### src/rtl/regfile_wr_arbiter_if.sv
// ============================================================================
// Module      : regfile_wr_arbiter_if
// Description : Bundle of requester handshakes, register-file write port and
//               contention counter shared by the writeback arbiter.
// Revision    : 1.0  initial release
// ============================================================================
`default_nettype none

interface regfile_wr_arbiter_if #(
  parameter int DATA_WIDTH = 32,
  parameter int ADDR_WIDTH = 5,
  parameter int CNT_WIDTH  = 16
);
  // Requester A (ALU writeback)
  logic                  a_valid;
  logic                  a_ready;
  logic [ADDR_WIDTH-1:0] a_reg;
  logic [DATA_WIDTH-1:0] a_data;
  // Requester B (load-unit writeback)
  logic                  b_valid;
  logic                  b_ready;
  logic [ADDR_WIDTH-1:0] b_reg;
  logic [DATA_WIDTH-1:0] b_data;
  // Register-file write port
  logic                  wr_en;
  logic [ADDR_WIDTH-1:0] wr_reg;
  logic [DATA_WIDTH-1:0] wr_data;
  // Performance monitor
  logic [CNT_WIDTH-1:0]  conflict_cnt;

  // Requester side: drives the requests, observes grants and the port
  modport master (
    output a_valid, a_reg, a_data, b_valid, b_reg, b_data,
    input  a_ready, b_ready, wr_en, wr_reg, wr_data, conflict_cnt
  );

  // Arbiter side
  modport slave (
    input  a_valid, a_reg, a_data, b_valid, b_reg, b_data,
    output a_ready, b_ready, wr_en, wr_reg, wr_data, conflict_cnt
  );
endinterface

`default_nettype wire

### src/rtl/regfile_wr_arbiter.sv
// ============================================================================
// Module      : regfile_wr_arbiter
// Description : Round-robin arbiter sharing the single register-file write
//               port between ALU (A) and load-unit (B) writebacks. The winning
//               write is registered for one cycle; writes to x0 are accepted
//               but never reach the port. Counts contention cycles.
// Revision    : 1.0  initial release
// ============================================================================
`default_nettype none

module regfile_wr_arbiter #(
  parameter int DATA_WIDTH = 32,
  parameter int ADDR_WIDTH = 5,
  parameter int CNT_WIDTH  = 16
) (
  input  wire logic            clk,
  input  wire logic            rst_n,
  regfile_wr_arbiter_if.slave  bus
);

  localparam logic [CNT_WIDTH-1:0] C_CNT_MAX = {CNT_WIDTH{1'b1}};

  // Priority state: 1 when the last transfer went to A. Resetting to 0
  // ("last grant = B") makes A win the first conflict.
  logic                  r_last_a;
  logic                  r_wr_en;
  logic [ADDR_WIDTH-1:0] r_wr_reg;
  logic [DATA_WIDTH-1:0] r_wr_data;
  logic [CNT_WIDTH-1:0]  r_conflict_cnt;

  logic                  w_grant_a;
  logic                  w_grant_b;
  logic                  w_xfer;
  logic                  w_both;
  logic [ADDR_WIDTH-1:0] w_sel_reg;
  logic [DATA_WIDTH-1:0] w_sel_data;

  // Round-robin grant: a lone requester always wins; on contention the
  // requester not granted last time wins.
  always_comb begin
    w_grant_a  = 1'b0;
    w_grant_b  = 1'b0;
    w_sel_reg  = bus.a_reg;
    w_sel_data = bus.a_data;
    if (bus.a_valid && (!bus.b_valid || !r_last_a)) begin
      w_grant_a = 1'b1;
    end else if (bus.b_valid) begin
      w_grant_b  = 1'b1;
      w_sel_reg  = bus.b_reg;
      w_sel_data = bus.b_data;
    end
  end

  assign w_xfer = w_grant_a | w_grant_b;
  assign w_both = bus.a_valid & bus.b_valid;

  // Ready is masked while reset is held so nothing appears accepted then
  assign bus.a_ready = w_grant_a & rst_n;
  assign bus.b_ready = w_grant_b & rst_n;

  // Priority state and registered write stage; x0 writes update priority only
  always_ff @(posedge clk or negedge rst_n) begin
    if (!rst_n) begin
      r_last_a  <= 1'b0;
      r_wr_en   <= 1'b0;
      r_wr_reg  <= '0;
      r_wr_data <= '0;
    end else begin
      if (w_xfer) begin
        r_last_a <= w_grant_a;
      end
      r_wr_en <= w_xfer && (w_sel_reg != '0);
      if (w_xfer && (w_sel_reg != '0)) begin
        r_wr_reg  <= w_sel_reg;
        r_wr_data <= w_sel_data;
      end
    end
  end

  // Saturating count of cycles where both requesters are pending
  always_ff @(posedge clk or negedge rst_n) begin
    if (!rst_n) begin
      r_conflict_cnt <= '0;
    end else if (w_both && (r_conflict_cnt != C_CNT_MAX)) begin
      r_conflict_cnt <= r_conflict_cnt + 1'b1;
    end
  end

  assign bus.wr_en        = r_wr_en;
  assign bus.wr_reg       = r_wr_reg;
  assign bus.wr_data      = r_wr_data;
  assign bus.conflict_cnt = r_conflict_cnt;

endmodule

`default_nettype wire
### src/flat_wrapper.sv
// flat-port wrapper written by rule: the top's interface ports become plain ports
module regfile_wr_arbiter_flat 
#(
  parameter int DATA_WIDTH = 32,
  parameter int ADDR_WIDTH = 5,
  parameter int CNT_WIDTH  = 16
)
  (clk, rst_n, bus_a_valid, bus_a_reg, bus_a_data, bus_b_valid, bus_b_reg, bus_b_data, bus_a_ready, bus_b_ready, bus_wr_en, bus_wr_reg, bus_wr_data, bus_conflict_cnt);
  regfile_wr_arbiter_if #(.DATA_WIDTH(DATA_WIDTH), .ADDR_WIDTH(ADDR_WIDTH), .CNT_WIDTH(CNT_WIDTH)) bus_i ();
  input  wire logic clk;
  input  wire logic rst_n;
  input wire logic [$bits(bus_i.a_valid)-1:0] bus_a_valid;
  input wire logic [$bits(bus_i.a_reg)-1:0] bus_a_reg;
  input wire logic [$bits(bus_i.a_data)-1:0] bus_a_data;
  input wire logic [$bits(bus_i.b_valid)-1:0] bus_b_valid;
  input wire logic [$bits(bus_i.b_reg)-1:0] bus_b_reg;
  input wire logic [$bits(bus_i.b_data)-1:0] bus_b_data;
  output wire logic [$bits(bus_i.a_ready)-1:0] bus_a_ready;
  output wire logic [$bits(bus_i.b_ready)-1:0] bus_b_ready;
  output wire logic [$bits(bus_i.wr_en)-1:0] bus_wr_en;
  output wire logic [$bits(bus_i.wr_reg)-1:0] bus_wr_reg;
  output wire logic [$bits(bus_i.wr_data)-1:0] bus_wr_data;
  output wire logic [$bits(bus_i.conflict_cnt)-1:0] bus_conflict_cnt;
  assign bus_i.a_valid = bus_a_valid;
  assign bus_i.a_reg = bus_a_reg;
  assign bus_i.a_data = bus_a_data;
  assign bus_i.b_valid = bus_b_valid;
  assign bus_i.b_reg = bus_b_reg;
  assign bus_i.b_data = bus_b_data;
  assign bus_a_ready = bus_i.a_ready;
  assign bus_b_ready = bus_i.b_ready;
  assign bus_wr_en = bus_i.wr_en;
  assign bus_wr_reg = bus_i.wr_reg;
  assign bus_wr_data = bus_i.wr_data;
  assign bus_conflict_cnt = bus_i.conflict_cnt;
  regfile_wr_arbiter #(.DATA_WIDTH(DATA_WIDTH), .ADDR_WIDTH(ADDR_WIDTH), .CNT_WIDTH(CNT_WIDTH)) u_core (.clk(clk), .rst_n(rst_n), .bus(bus_i));
endmodule
### config.mk
export PLATFORM = ihp-sg13g2
export DESIGN_NAME = regfile_wr_arbiter_flat
export DESIGN_NICKNAME = d
export VERILOG_FILES = /design/src/rtl/regfile_wr_arbiter_if.sv /design/src/rtl/regfile_wr_arbiter.sv /design/src/flat_wrapper.sv
export SDC_FILE = /design/constraint.sdc
export NUM_CORES = 1
export LEC_CHECK = 0
export BUFFER_PORTS_ARGS = -buffer_cell sg13g2_buf_2
export CAP_MARGIN = 20
export CORE_ASPECT_RATIO = 0.7
export CORE_UTILIZATION = 50
export CTS_CLUSTER_SIZE = 4
export DETAILED_ROUTE_END_ITERATION = 16
export HOLD_SLACK_MARGIN = 0.12
export PLACE_DENSITY = 0.86
export SYNTH_ARGS = -nofsm -noshare
export SYNTH_HDL_FRONTEND = slang
export SYNTH_SLANG_ARGS = --single-unit
### constraint.sdc
create_clock -name clk -period 3.7 [get_ports clk]
set_clock_uncertainty 0.15 [all_clocks]
set_input_delay 0.74 -clock clk [delete_from_list [all_inputs] [get_ports clk]]
set_output_delay 0.74 -clock clk [all_outputs]
set_load 0.005 [all_outputs]
==> impl_results.md, run 1 <==
* Yosys reg bits at 55
* Max-fanout violation count at 0
* Final period utilization at 60.4%
* Maximum clock rate at 448 MHz
* Clock Sinks at 55
* Hold crit path type: reg2reg
* Rows at 21
* Logic pwr share at 16.4%
* Worst Hold Path Cells at 2
* Post-Syn Nets at 314
* PnR worst setup slack at 1.47 ns
* Max-slew headroom at 88.4%
* Syn. warnings at 1
* CP Data Required Time at 3.66 ns
* R2R cell count at 7
* Placed inst area at 6260 µm²
* Nets at 469
* P_int at 0.00113 W
* Postcts setup bufs at 0
* IO buf count at 133
* CTS resizes at 0
* I/O pin count at 134
* Full die area at 18400 µm²
* Max Slew Vio Count at 0
* First-pass GRT wire length at 16800 µm
* DRC Markers at 0
* Largest net degree at the start of global routing at 9
* Hold wc startpoint: u_core.bus.wr_reg[3]
* Worst-path clk slew at 0.05 ns
* Post-synth top cells: 66 x mux2_1, 55 x dfrbpq_1, 16 x a21oi_1
* Least-Margin Pin Slew at 0.290 ns
* DRT Pass-1 Iters at 4
* Hold slack at 0.146 ns
* Seq pwr share at 68.4%
* Syn Area/Cell at 21.3 µm²
* CTS Buffer Depth at 2
* Cell taking the most area after synthesis: dfrbpq_1
* Worst r2r dst: u_core.bus.wr_data[12]
* Cell variety after synth at 28
* H-tree depth at 3
* Top-count cell post-synth: mux2_1
* Initial core utilization at 53.1%
* Total global-route track usage at 8.08%
* Fill cell count at 451
* Grt total ovfl at 0
* Die span in x at 155 µm
* CP arrival at 2.19 ns
* Final Instance Area at 6390 µm²
* Yosys top cell area share at 53.5%
* # hold bufs at CTS at 0
* Iteration-0 DRC count of the detailed router at 79
* TritonCTS Buffers at 9
* Min cycle time layout at 2.23 ns
* Gate Count Post-Synth at 236
* Switching Fraction at 18.3%
* Leak pwr at 236 nW
* Worst Hold Path EP: u_core.bus.wr_reg[3]
* Status: finished clean
* CTS tree: done
* Register area share after synthesis at 53.5%
* Routed Wire Length at 11200 µm
* Final Core Density at 67.4%
* N_taps at 0
* Root Buffer: buf_4
* R2R Path Start: u_core.r_last_a
* Final setup viols at 0
* Endpoints failing hold at 0
* Avg WL per Cell at 28.8 µm
* Pre-CTS WS at 1.22 ns
* Via count at 2255
* Synth top area cells: dfrbpq_1 53%, mux2_1 24%, a21oi_1 2.9%
* Ys flop type: dfrbpq_1
* Number of global-route vias before repair at 2412
* PwrDens at 216 nW/µm²
* Die Y at 119 µm
* N_diodes at 0
* Detailed Place HPWL at 9520 µm
* Area grow syn2layout at 26.9%
* RD Place Congestion at 0.535
* Max Cap Violations at 0
* VDD IR max at 4.33 mV
* Worst Path Max Fanout at 8
* Worst skew pair latency at 0.23 ns
* Reg2reg setup slack at 1.88 ns
* Sw power at 0.000252 W
* Clock share of power at 15.1%
* Core area at 9490 µm²
* Setup TNS at 0 ns
* Startpoint Class: input port
* Mapped Area at 5040 µm²
* Antenna violations before repair at 0
* Antenna-violating nets left at 0
* Vias per std cell at 5.78
* RSZ-0062 raised after global routing: false
* Max reg flops at 32
* Share of post-route cells with drive strength above 1 at 38.2%
* Crit path capture type: flop
* Crit Path Class: in2reg
-- cell usage in the layout, fill, tap and decap left out --
cell      instances
nand2_1           8
nor2b_1           2
dfrbpq_1         55
buf_1            20
or3_2             1
nand4_1           6
nor2b_2           1
a221oi_1          2
nor2_1           12
nor3_1            4
and4_2            1
o21ai_1          11
mux2_1           66
a21o_1            3
nor4_1            2
nand2b_1          4
nand2_2           2
inv_1             7
nor2_2            1
a21oi_1          16
or2_1             1
buf_2           133
nor3_2            1
and2_1            5
buf_4             9
xor2_1            4
nand3_1           9
xnor2_1           4
-- final cells by class --
cell class	count	area, µm²	share of cell area (%)
clock buffers	9	131	2.04
clock inverters	1	5.44	0.0852
inverters	6	32.7	0.511
multi-input cells	166	2180	34.1
flip-flops and latches	55	2690	42.2
repair buffers	153	1350	21.1
-- power by group through the flow --
stage / Clock, W / Combinational (W) / Sequential, W
after global placement: 0 / 0.000222 / 0.000952
after CTS: 0.000214 / 0.000230 / 0.000944
after detailed placement: 0 / 0.000228 / 0.000953
after global routing: 0.000233 / 0.000247 / 0.000951
final: 0.000208 / 0.000227 / 0.000943
after floorplan: 0 / 0.000106 / 0.000946
-- worst max-delay path by stage --
stage | from | endpoint | slack, ns | cells after the start
after floorplan | bus_a_valid | bus_b_ready | 1.62 | 4
after global placement | bus_a_valid | u_core.bus.wr_data[14] | 1.34 | 8
after detailed placement | bus_a_valid | u_core.bus.wr_data[12] | 1.22 | 8
after CTS | bus_a_valid | bus_b_ready | 1.46 | 5
after global routing | bus_a_valid | u_core.bus.wr_data[18] | 1.37 | 8
final | bus_a_valid | u_core.bus.wr_data[12] | 1.47 | 8
-- critical path: stages --
cell and delay [ns]:
buf_2 0.09, nor2b_2 0.12, nor2_2 0.15, buf_1 0.22, buf_1 0.25, buf_1 0.27, mux2_1 0.22, mux2_1 0.12
-- logic make-up after synthesis --
family                    after synthesis  synth area share (%)
AOI/OAI and AO/OA                      32                  6.20
xor gates and xnor gates                8                  2.31
buffers and inverters                  15                  3.28
DFF                                    55                  53.5
muxes                                  66                  23.8
and+or+nand+nor                        60                  11.0
-- layer usage --
| layer | vias to the layer above | GRT usage (%) | wire (µm) |
|---|---|---|---|
| Metal5 | - | 0 | 4 |
| Metal1 | 1197 | - | - |
| Metal2 | 1029 | 20.4 | 6220 |
| Metal4 | 2 | 0 | 96 |
| Metal3 | 27 | 12.9 | 4920 |
-- through the flow --
step | total power [W] | std cells
final | 0.00138 | 390
after global routing | 0.00143 | 390
after CTS | 0.00139 | 390
after detailed placement | 0.00118 | 380
after global placement | 0.00117 | 380
after floorplan | 0.00105 | 236
(Power assumes the default switching activity.)
==> run 2, diff against run 1 <==
--- a/config.mk
+++ b/config.mk
@@ -8,11 +8,11 @@
 export BUFFER_PORTS_ARGS = -buffer_cell sg13g2_buf_2
 export CAP_MARGIN = 20
 export CORE_ASPECT_RATIO = 0.7
-export CORE_UTILIZATION = 50
+export CORE_UTILIZATION = 49
 export CTS_CLUSTER_SIZE = 4
 export DETAILED_ROUTE_END_ITERATION = 16
 export HOLD_SLACK_MARGIN = 0.12
-export PLACE_DENSITY = 0.86
+export PLACE_DENSITY = 0.85
 export SYNTH_ARGS = -nofsm -noshare
 export SYNTH_HDL_FRONTEND = slang
 export SYNTH_SLANG_ARGS = --single-unit
==> constraint.sdc (replaced) <==
create_clock -name clk -period 2.2 [get_ports clk]
set_clock_uncertainty 0.15 [all_clocks]
set_input_delay 0.44 -clock clk [delete_from_list [all_inputs] [get_ports clk]]
set_output_delay 0.44 -clock clk [all_outputs]
set_load 0.005 [all_outputs]
==> impl_results.md, run 2 (synthesized netlist as in run 1, its figures left out) <==
* DRC Markers at 0 (unchanged)
* Initial core utilization at 50.3% (was 53.1%)
* Iteration-0 DRC count of the detailed router at 180 (was 79)
* Worst skew pair latency at 0.23 ns (about the same)
* Max Cap Violations at 0 (unchanged)
* Status: finished clean (unchanged)
* CTS resizes at 0 (unchanged)
* Crit path capture type: output pin (was flop)
* Endpoints failing hold at 0 (unchanged)
* Max Slew Vio Count at 0 (unchanged)
* PwrDens at 362 nW/µm² (was 216 nW/µm²)
* Routed Wire Length at 11400 µm (was 11200 µm)
* Full die area at 18700 µm² (was 18400 µm²)
* Number of global-route vias before repair at 2466 (was 2412)
* Grt total ovfl at 0 (unchanged)
* Least-Margin Pin Slew at 0.272 ns (was 0.290 ns)
* Die Y at 120 µm (was 119 µm)
* Antenna-violating nets left at 0 (unchanged)
* Area grow syn2layout at 27.4% (was 26.9%)
* Max-slew headroom at 89.1% (was 88.4%)
* Nets at 471 (was 469)
* Antenna violations before repair at 0 (unchanged)
* WL Metal3 at 4950 µm (was 4920 µm)
* CTS Buffer Depth at 2 (unchanged)
* Root Buffer: buf_4 (unchanged)
* Postcts setup bufs at 0 (unchanged)
* Maximum clock rate at 565 MHz
* Hold crit path type: reg2reg (unchanged)
* DRT Pass-1 Iters at 4 (unchanged)
* Vias per std cell at 5.90 (was 5.78)
* Worst-path clk slew at 0.05 ns (about the same)
* Final setup viols at 0 (unchanged)
* Commonest non-fill, non-tap cell in the layout: buf_2 (unchanged)
* Setup TNS at 0 ns (unchanged)
* Rows at 22 (was 21)
* H-tree depth at 3 (unchanged)
* CP Data Required Time at 1.61 ns (was 3.66 ns)
* Total global-route track usage at 8.12% (was 8.08%)
* Avg WL per Cell at 29.1 µm (was 28.8 µm)
* IO buf count at 133 (unchanged)
* N_taps at 0 (unchanged)
* Share of post-route cells with drive strength above 1 at 39.0% (was 38.2%)
* Placed inst area at 6280 µm² (was 6260 µm²)
* RD Place Congestion at 0.564 (was 0.535)
* Overall power at 0.00232 W (was 0.00138 W)
* Die span in x at 156 µm (was 155 µm)
* # hold bufs at CTS at 0 (unchanged)
* Startpoint Class: input port (unchanged)
* N_diodes at 0 (unchanged)
* CP arrival at 1.18 ns (was 2.19 ns)
* CTS tree: done (unchanged)
* Via count at 2312 (was 2255)
* First-pass GRT wire length at 16900 µm (was 16800 µm)
* Min cycle time layout at 1.77 ns
* TritonCTS Buffers at 9 (unchanged)
* Max reg flops at 32 (unchanged)
* Detailed Place HPWL at 9650 µm (was 9520 µm)
* RSZ-0062 raised after global routing: false (unchanged)
* Most frequent cells in the layout: 136 x buf_2, 66 x mux2_1, 55 x dfrbpq_1 (was 133 x buf_2, 66 x mux2_1, 55 x dfrbpq_1)
* Final Instance Area at 6420 µm² (was 6390 µm²)
* Clock Sinks at 55 (unchanged)
* Crit Path Class: in2out (was in2reg)
* VDD IR max at 3.66 mV (was 4.33 mV)
* Core area at 10000 µm² (was 9490 µm²)
* Metal4 wire length at 232 µm (was 96 µm)
* Largest net degree at the start of global routing at 9 (unchanged)
* Reg2reg setup slack at 0.55 ns (was 1.88 ns)
* Final period utilization at 80.5%
* Worst Path Max Fanout at 8 (unchanged)
* I/O pin count at 134 (unchanged)
* Metal2 WL at 6220 µm (about the same)
* Leak pwr at 267 nW (was 236 nW)
* Max-fanout violation count at 0 (unchanged)
run 2: changes by cell type in the layout (fill, tap and decap cells not counted), sizes merged:
| cell | change |
|---|---|
| buf | +2 |
run 2: metrics by stage:
| step | instances | setup slack (ns) | hold WS [ns] | utilization [%] |
|---|---|---|---|---|
| detailed placement | 382 | 0.256 | 0.138 | 62.7 |
| CTS | 392 | 0.421 | 0.154 | 64.1 |
| finish | 392 | 0.429 | 0.153 | 64.1 |
| global route | 392 | 0.366 | 0.169 | 64.1 |
| floorplan | 236 | 0.724 | 0.128 | - |
| global placement | 382 | 0.358 | 0.136 | 62.7 |
run 2: per-layer routing:
metal	vias to the layer above	share of wire, %	global-route usage [%]
Metal4	2	2.0	0.0746
Metal5	-	0.12	0
Metal2	1054	54	20.6
Metal3	54	43	12.8
Metal1	1202	-	-
run 2: critical path, stage by stage:
cell and delay (ns):
buf_2 0.10, nor2b_2 0.12, nor2_2 0.15, buf_2 0.18, and2_1 0.11, buf_2 0.08
run 2: final timing paths:
kind                                      start                         end  cells after the start
min reg2reg                u_core.bus.wr_reg[4]        u_core.bus.wr_reg[4]                      2
min in group asynchronous                 rst_n  u_core.bus.conflict_cnt[8]                      1
min                        u_core.bus.wr_reg[4]        u_core.bus.wr_reg[4]                      2
max in group asynchronous                 rst_n       u_core.bus.wr_data[9]                      4
max reg2reg                     u_core.r_last_a      u_core.bus.wr_data[19]                      7
max                                 bus_a_valid                 bus_b_ready                      6
run 2: area by class of cell:
| type | instances | area (µm²) |
|---|---|---|
| Sequential cell | 55 | 2690 |
| Timing Repair Buffer | 155 | 1380 |
| Multi-Input combinational cell | 166 | 2180 |
| Fill cell | 493 | 3600 |
| Clock buffer | 9 | 131 |
| Clock inverter | 1 | 5.44 |
| Inverter | 6 | 32.7 |
run 2: report_power, final:
part           internal (W)  switching [W]
Sequential          0.00151      0.0000729
Clock              0.000152       0.000201
Combinational      0.000230       0.000155
==> run 3, diff against run 2 <==
--- a/config.mk
+++ b/config.mk
@@ -5,6 +5,7 @@
 export SDC_FILE = /design/constraint.sdc
 export NUM_CORES = 1
 export LEC_CHECK = 0
+export ABC_AREA = 1
 export BUFFER_PORTS_ARGS = -buffer_cell sg13g2_buf_2
 export CAP_MARGIN = 20
 export CORE_ASPECT_RATIO = 0.7
==> constraint.sdc (replaced) <==
create_clock -name clk -period 1.66 [get_ports clk]
set_clock_uncertainty 0.15 [all_clocks]
set_input_delay 0.332 -clock clk [delete_from_list [all_inputs] [get_ports clk]]
set_output_delay 0.332 -clock clk [all_outputs]
set_load 0.005 [all_outputs]
==> impl_results.md, run 3 <==
* Die Y at 120 µm (about the same)
* CP max stage delay at 0.19 ns (was 0.18 ns)
* Status: finished, violations left (was finished clean)
* Setup TNS at -0.754 ns (was 0 ns)
* Die span in x at 157 µm (was 156 µm)
* Yosys top cell area share at 52.7% (was 53.5%)
* Synth top area cells: dfrbpq_1 53%, o21ai_1 13%, nand2_1 7.4% (was dfrbpq_1 53%, mux2_1 24%, a21oi_1 2.9%)
* CP cell instances: inv_1, nor3_2, nand4_1, nor3_2, nand3_1, nor3_2, nand3_1, buf_1, buf_8, nand3_1, nand2_2 (was buf_2, nor2b_2, nor2_2, buf_2, and2_1, buf_2)
* Sw power at 0.000618 W (was 0.000429 W)
* Routed Wire Length at 12200 µm (was 11400 µm)
* Hold slack at 0.141 ns (was 0.153 ns)
* Syn. warnings at 1 (unchanged)
* Clock Sinks at 55 (unchanged)
* Crit Path Class: reg2reg (was in2out)
* CP arrival at 1.69 ns (was 1.18 ns)
* Vias per std cell at 5.20 (was 5.90)
* PnR worst setup slack at -0.0624 ns (was 0.429 ns)
* Worst-path clk slew at 0.05 ns (about the same)
* DRT Pass-1 Iters at 4 (unchanged)
* Nets at 608 (was 471)
* Max-fanout violation count at 0 (unchanged)
* Area grow syn2layout at 40.2% (was 27.4%)
* Clock share of power at 16.6% (was 15.2%)
* Worst skew pair latency at 0.23 ns (about the same)
* CTS Buffer Depth at 2 (unchanged)
* H-tree depth at 3 (unchanged)
* Via count at 2781 (was 2312)
* Seq pwr share at 64.7% (was 68.3%)
* Rows at 22 (unchanged)
* I/O pin count at 134 (unchanged)
* RD Place Congestion at 0.531 (was 0.564)
* Cell variety after synth at 21 (was 28)
* Top-count cell post-synth: o21ai_1 (was mux2_1)
* Most frequent cells in the layout: 149 x buf_2, 73 x o21ai_1, 60 x buf_1 (was 136 x buf_2, 66 x mux2_1, 55 x dfrbpq_1)
* P_int at 0.00252 W (was 0.00190 W)
* Worst Path Max Fanout at 4 (was 8)
* PwrDens at 437 nW/µm² (was 362 nW/µm²)
* Least-Margin Pin Slew at 0.209 ns (was 0.272 ns)
* Max reg flops at 32 (unchanged)
* Max Slew Vio Count at 0 (unchanged)
* Final period utilization at 104%
* Grt total ovfl at 0 (unchanged)
* First-pass GRT wire length at 18300 µm (was 16900 µm)
* Switching Fraction at 19.7% (was 18.4%)
* RSZ-0062 raised after global routing: true (was false)
* Iteration-0 DRC count of the detailed router at 101 (was 180)
* Leak pwr at 233 nW (was 267 nW)
* CTS tree: done (unchanged)
* Full die area at 18900 µm² (was 18700 µm²)
* IO buf count at 133 (unchanged)
* Initial core utilization at 50.7% (was 50.3%)
* Antenna violations before repair at 0 (unchanged)
* Register area share after synthesis at 52.7% (was 53.5%)
* Mapped Area at 5120 µm² (was 5040 µm²)
* Share of post-route cells with drive strength above 1 at 39.8% (was 39.0%)
* N_diodes at 0 (unchanged)
* Total global-route track usage at 8.46% (was 8.12%)
* Slowest CP cell: dfrbpq_1 (was buf_2)
* # hold bufs at CTS at 0 (unchanged)
* Failing checks: negative setup slack
* Yosys reg bits at 55 (unchanged)
* Hold crit path type: reg2reg (unchanged)
* Commonest non-fill, non-tap cell in the layout: buf_2 (unchanged)
* Core area at 10100 µm² (was 10000 µm²)
* VDD IR max at 6.70 mV (was 3.66 mV)
* Maximum clock rate at 581 MHz
* Max-slew headroom at 91.7% (was 89.1%)
* Ys flop type: dfrbpq_1 (unchanged)
* Min cycle time layout at 1.72 ns
* Logic pwr share at 18.7% (was 16.5%)
* Antenna-violating nets left at 0 (unchanged)
* Fill cell count at 487 (was 493)
* Final setup viols at 16 (was 0)
* Root Buffer: buf_4 (unchanged)
* CP Data Required Time at 1.63 ns (was 1.61 ns)
* TritonCTS Buffers at 9 (unchanged)
* Avg WL per Cell at 22.9 µm (was 29.1 µm)
* Post-Syn Nets at 403 (was 314)
* Post-synth top cells: 73 x o21ai_1, 55 x dfrbpq_1, 52 x nand2_1 (was 66 x mux2_1, 55 x dfrbpq_1, 16 x a21oi_1)
* Number of global-route vias before repair at 2878 (was 2466)
* Placed inst area at 6770 µm² (was 6280 µm²)
* DRC Markers at 0 (unchanged)
* Startpoint Class: flop (was input port)
* Max Cap Violations at 0 (unchanged)
* Crit path capture type: flop (was output pin)
* Cell taking the most area after synthesis: dfrbpq_1 (unchanged)
* Gate Count Post-Synth at 325 (was 236)
* Detailed Place HPWL at 9930 µm (was 9650 µm)
* Endpoints failing hold at 0 (unchanged)
* Syn Area/Cell at 15.7 µm² (was 21.3 µm²)
* Final Instance Area at 7180 µm² (was 6420 µm²)
* Largest net degree at the start of global routing at 9 (unchanged)
* N_taps at 0 (unchanged)
[run 3: cell types whose count changed in the layout (fill, tap and decap cells not counted), moves of 8 or more]
cell	before	now
a21oi_1	16	4
buf_1	18	60
buf_2	136	149
buf_8	0	10
inv_1	7	16
mux2_1	66	4
nand2_1	8	43
nand2_2	2	31
nand2b_1	4	35
nand3_1	9	17
nor2_1	12	4
o21ai_1	11	73
[run 3: cell type report]
class / count / area [µm²] / area share (%)
flip-flops and latches: 55 / 2700 / 37.6
multi-input cells: 234 / 2210 / 30.8
repair buffers: 214 / 1990 / 27.8
clock buffers: 15 / 174 / 2.43
inverters: 16 / 88.9 / 1.24
clock inverters: 1 / 5.44 / 0.0759
[run 3: critical path: cells and delay by family, from the launching register on]
family        cells  cell delay [ns]
flops             1             0.19
simple gates      8             0.99
buf+inv           3             0.27
[run 3: power by group through the flow]
stage | Sequential, W | Combinational (W) | Clock, W
floorplan | 0.00206 | 0.000221 | 0
global placement | 0.00205 | 0.000550 | 0
detailed placement | 0.00205 | 0.000564 | 0
CTS | 0.00203 | 0.000568 | 0.000537
global route | 0.00204 | 0.000647 | 0.000585
finish | 0.00203 | 0.000586 | 0.000520
[run 3: path summary, 6_finish.rpt]
check                                           start                         end  slack (ns)  depth (start not counted)
max                        u_core.bus.conflict_cnt[3]  u_core.bus.conflict_cnt[1]       -0.06                         11
min                            u_core.bus.wr_data[20]      u_core.bus.wr_data[20]        0.14                          2
max reg2reg                u_core.bus.conflict_cnt[3]  u_core.bus.conflict_cnt[1]       -0.06                         11
min reg2reg                    u_core.bus.wr_data[20]      u_core.bus.wr_data[20]        0.14                          2
max in group asynchronous                       rst_n       u_core.bus.wr_data[9]        0.70                          3
min in group asynchronous                       rst_n        u_core.bus.wr_reg[4]        0.32                          2
[run 3: per-layer routing]
layer	GRT usage, %	up-vias	wire length [µm]
Metal1	-	1525	-
Metal5	0	-	24
Metal2	21.8	1203	6930
Metal3	13.1	51	4990
Metal4	0	2	284
[run 3: kinds of logic after synthesis]
group	synth area share (%)
simple gates	24.9
xor+xnor	1.99
compound gates	13.8
buf+inv	5.18
flops	52.7
mux	1.42
[run 3: repair_timing]
item	CTS	global route
resized for setup	2	26
cloned	0	0
endpoints found under the setup margin	5	51
pin swaps	0	6
setup buffers	7	8
[run 3: per-stage QoR]
step | cells | setup slack [ns] | utilization (%) | total power [W]
3_3_place_gp | 504 | -0.0426 | 67.1 | 0.00260
4_1_cts | 527 | -0.00265 | 69.4 | 0.00313
3_5_place_dp | 504 | -0.137 | 67.1 | 0.00262
2_1_floorplan | 325 | -0.0747 | - | 0.00228
6_report | 535 | -0.0624 | 71.1 | 0.00313
5_1_grt | 535 | -0.171 | 71.1 | 0.00327
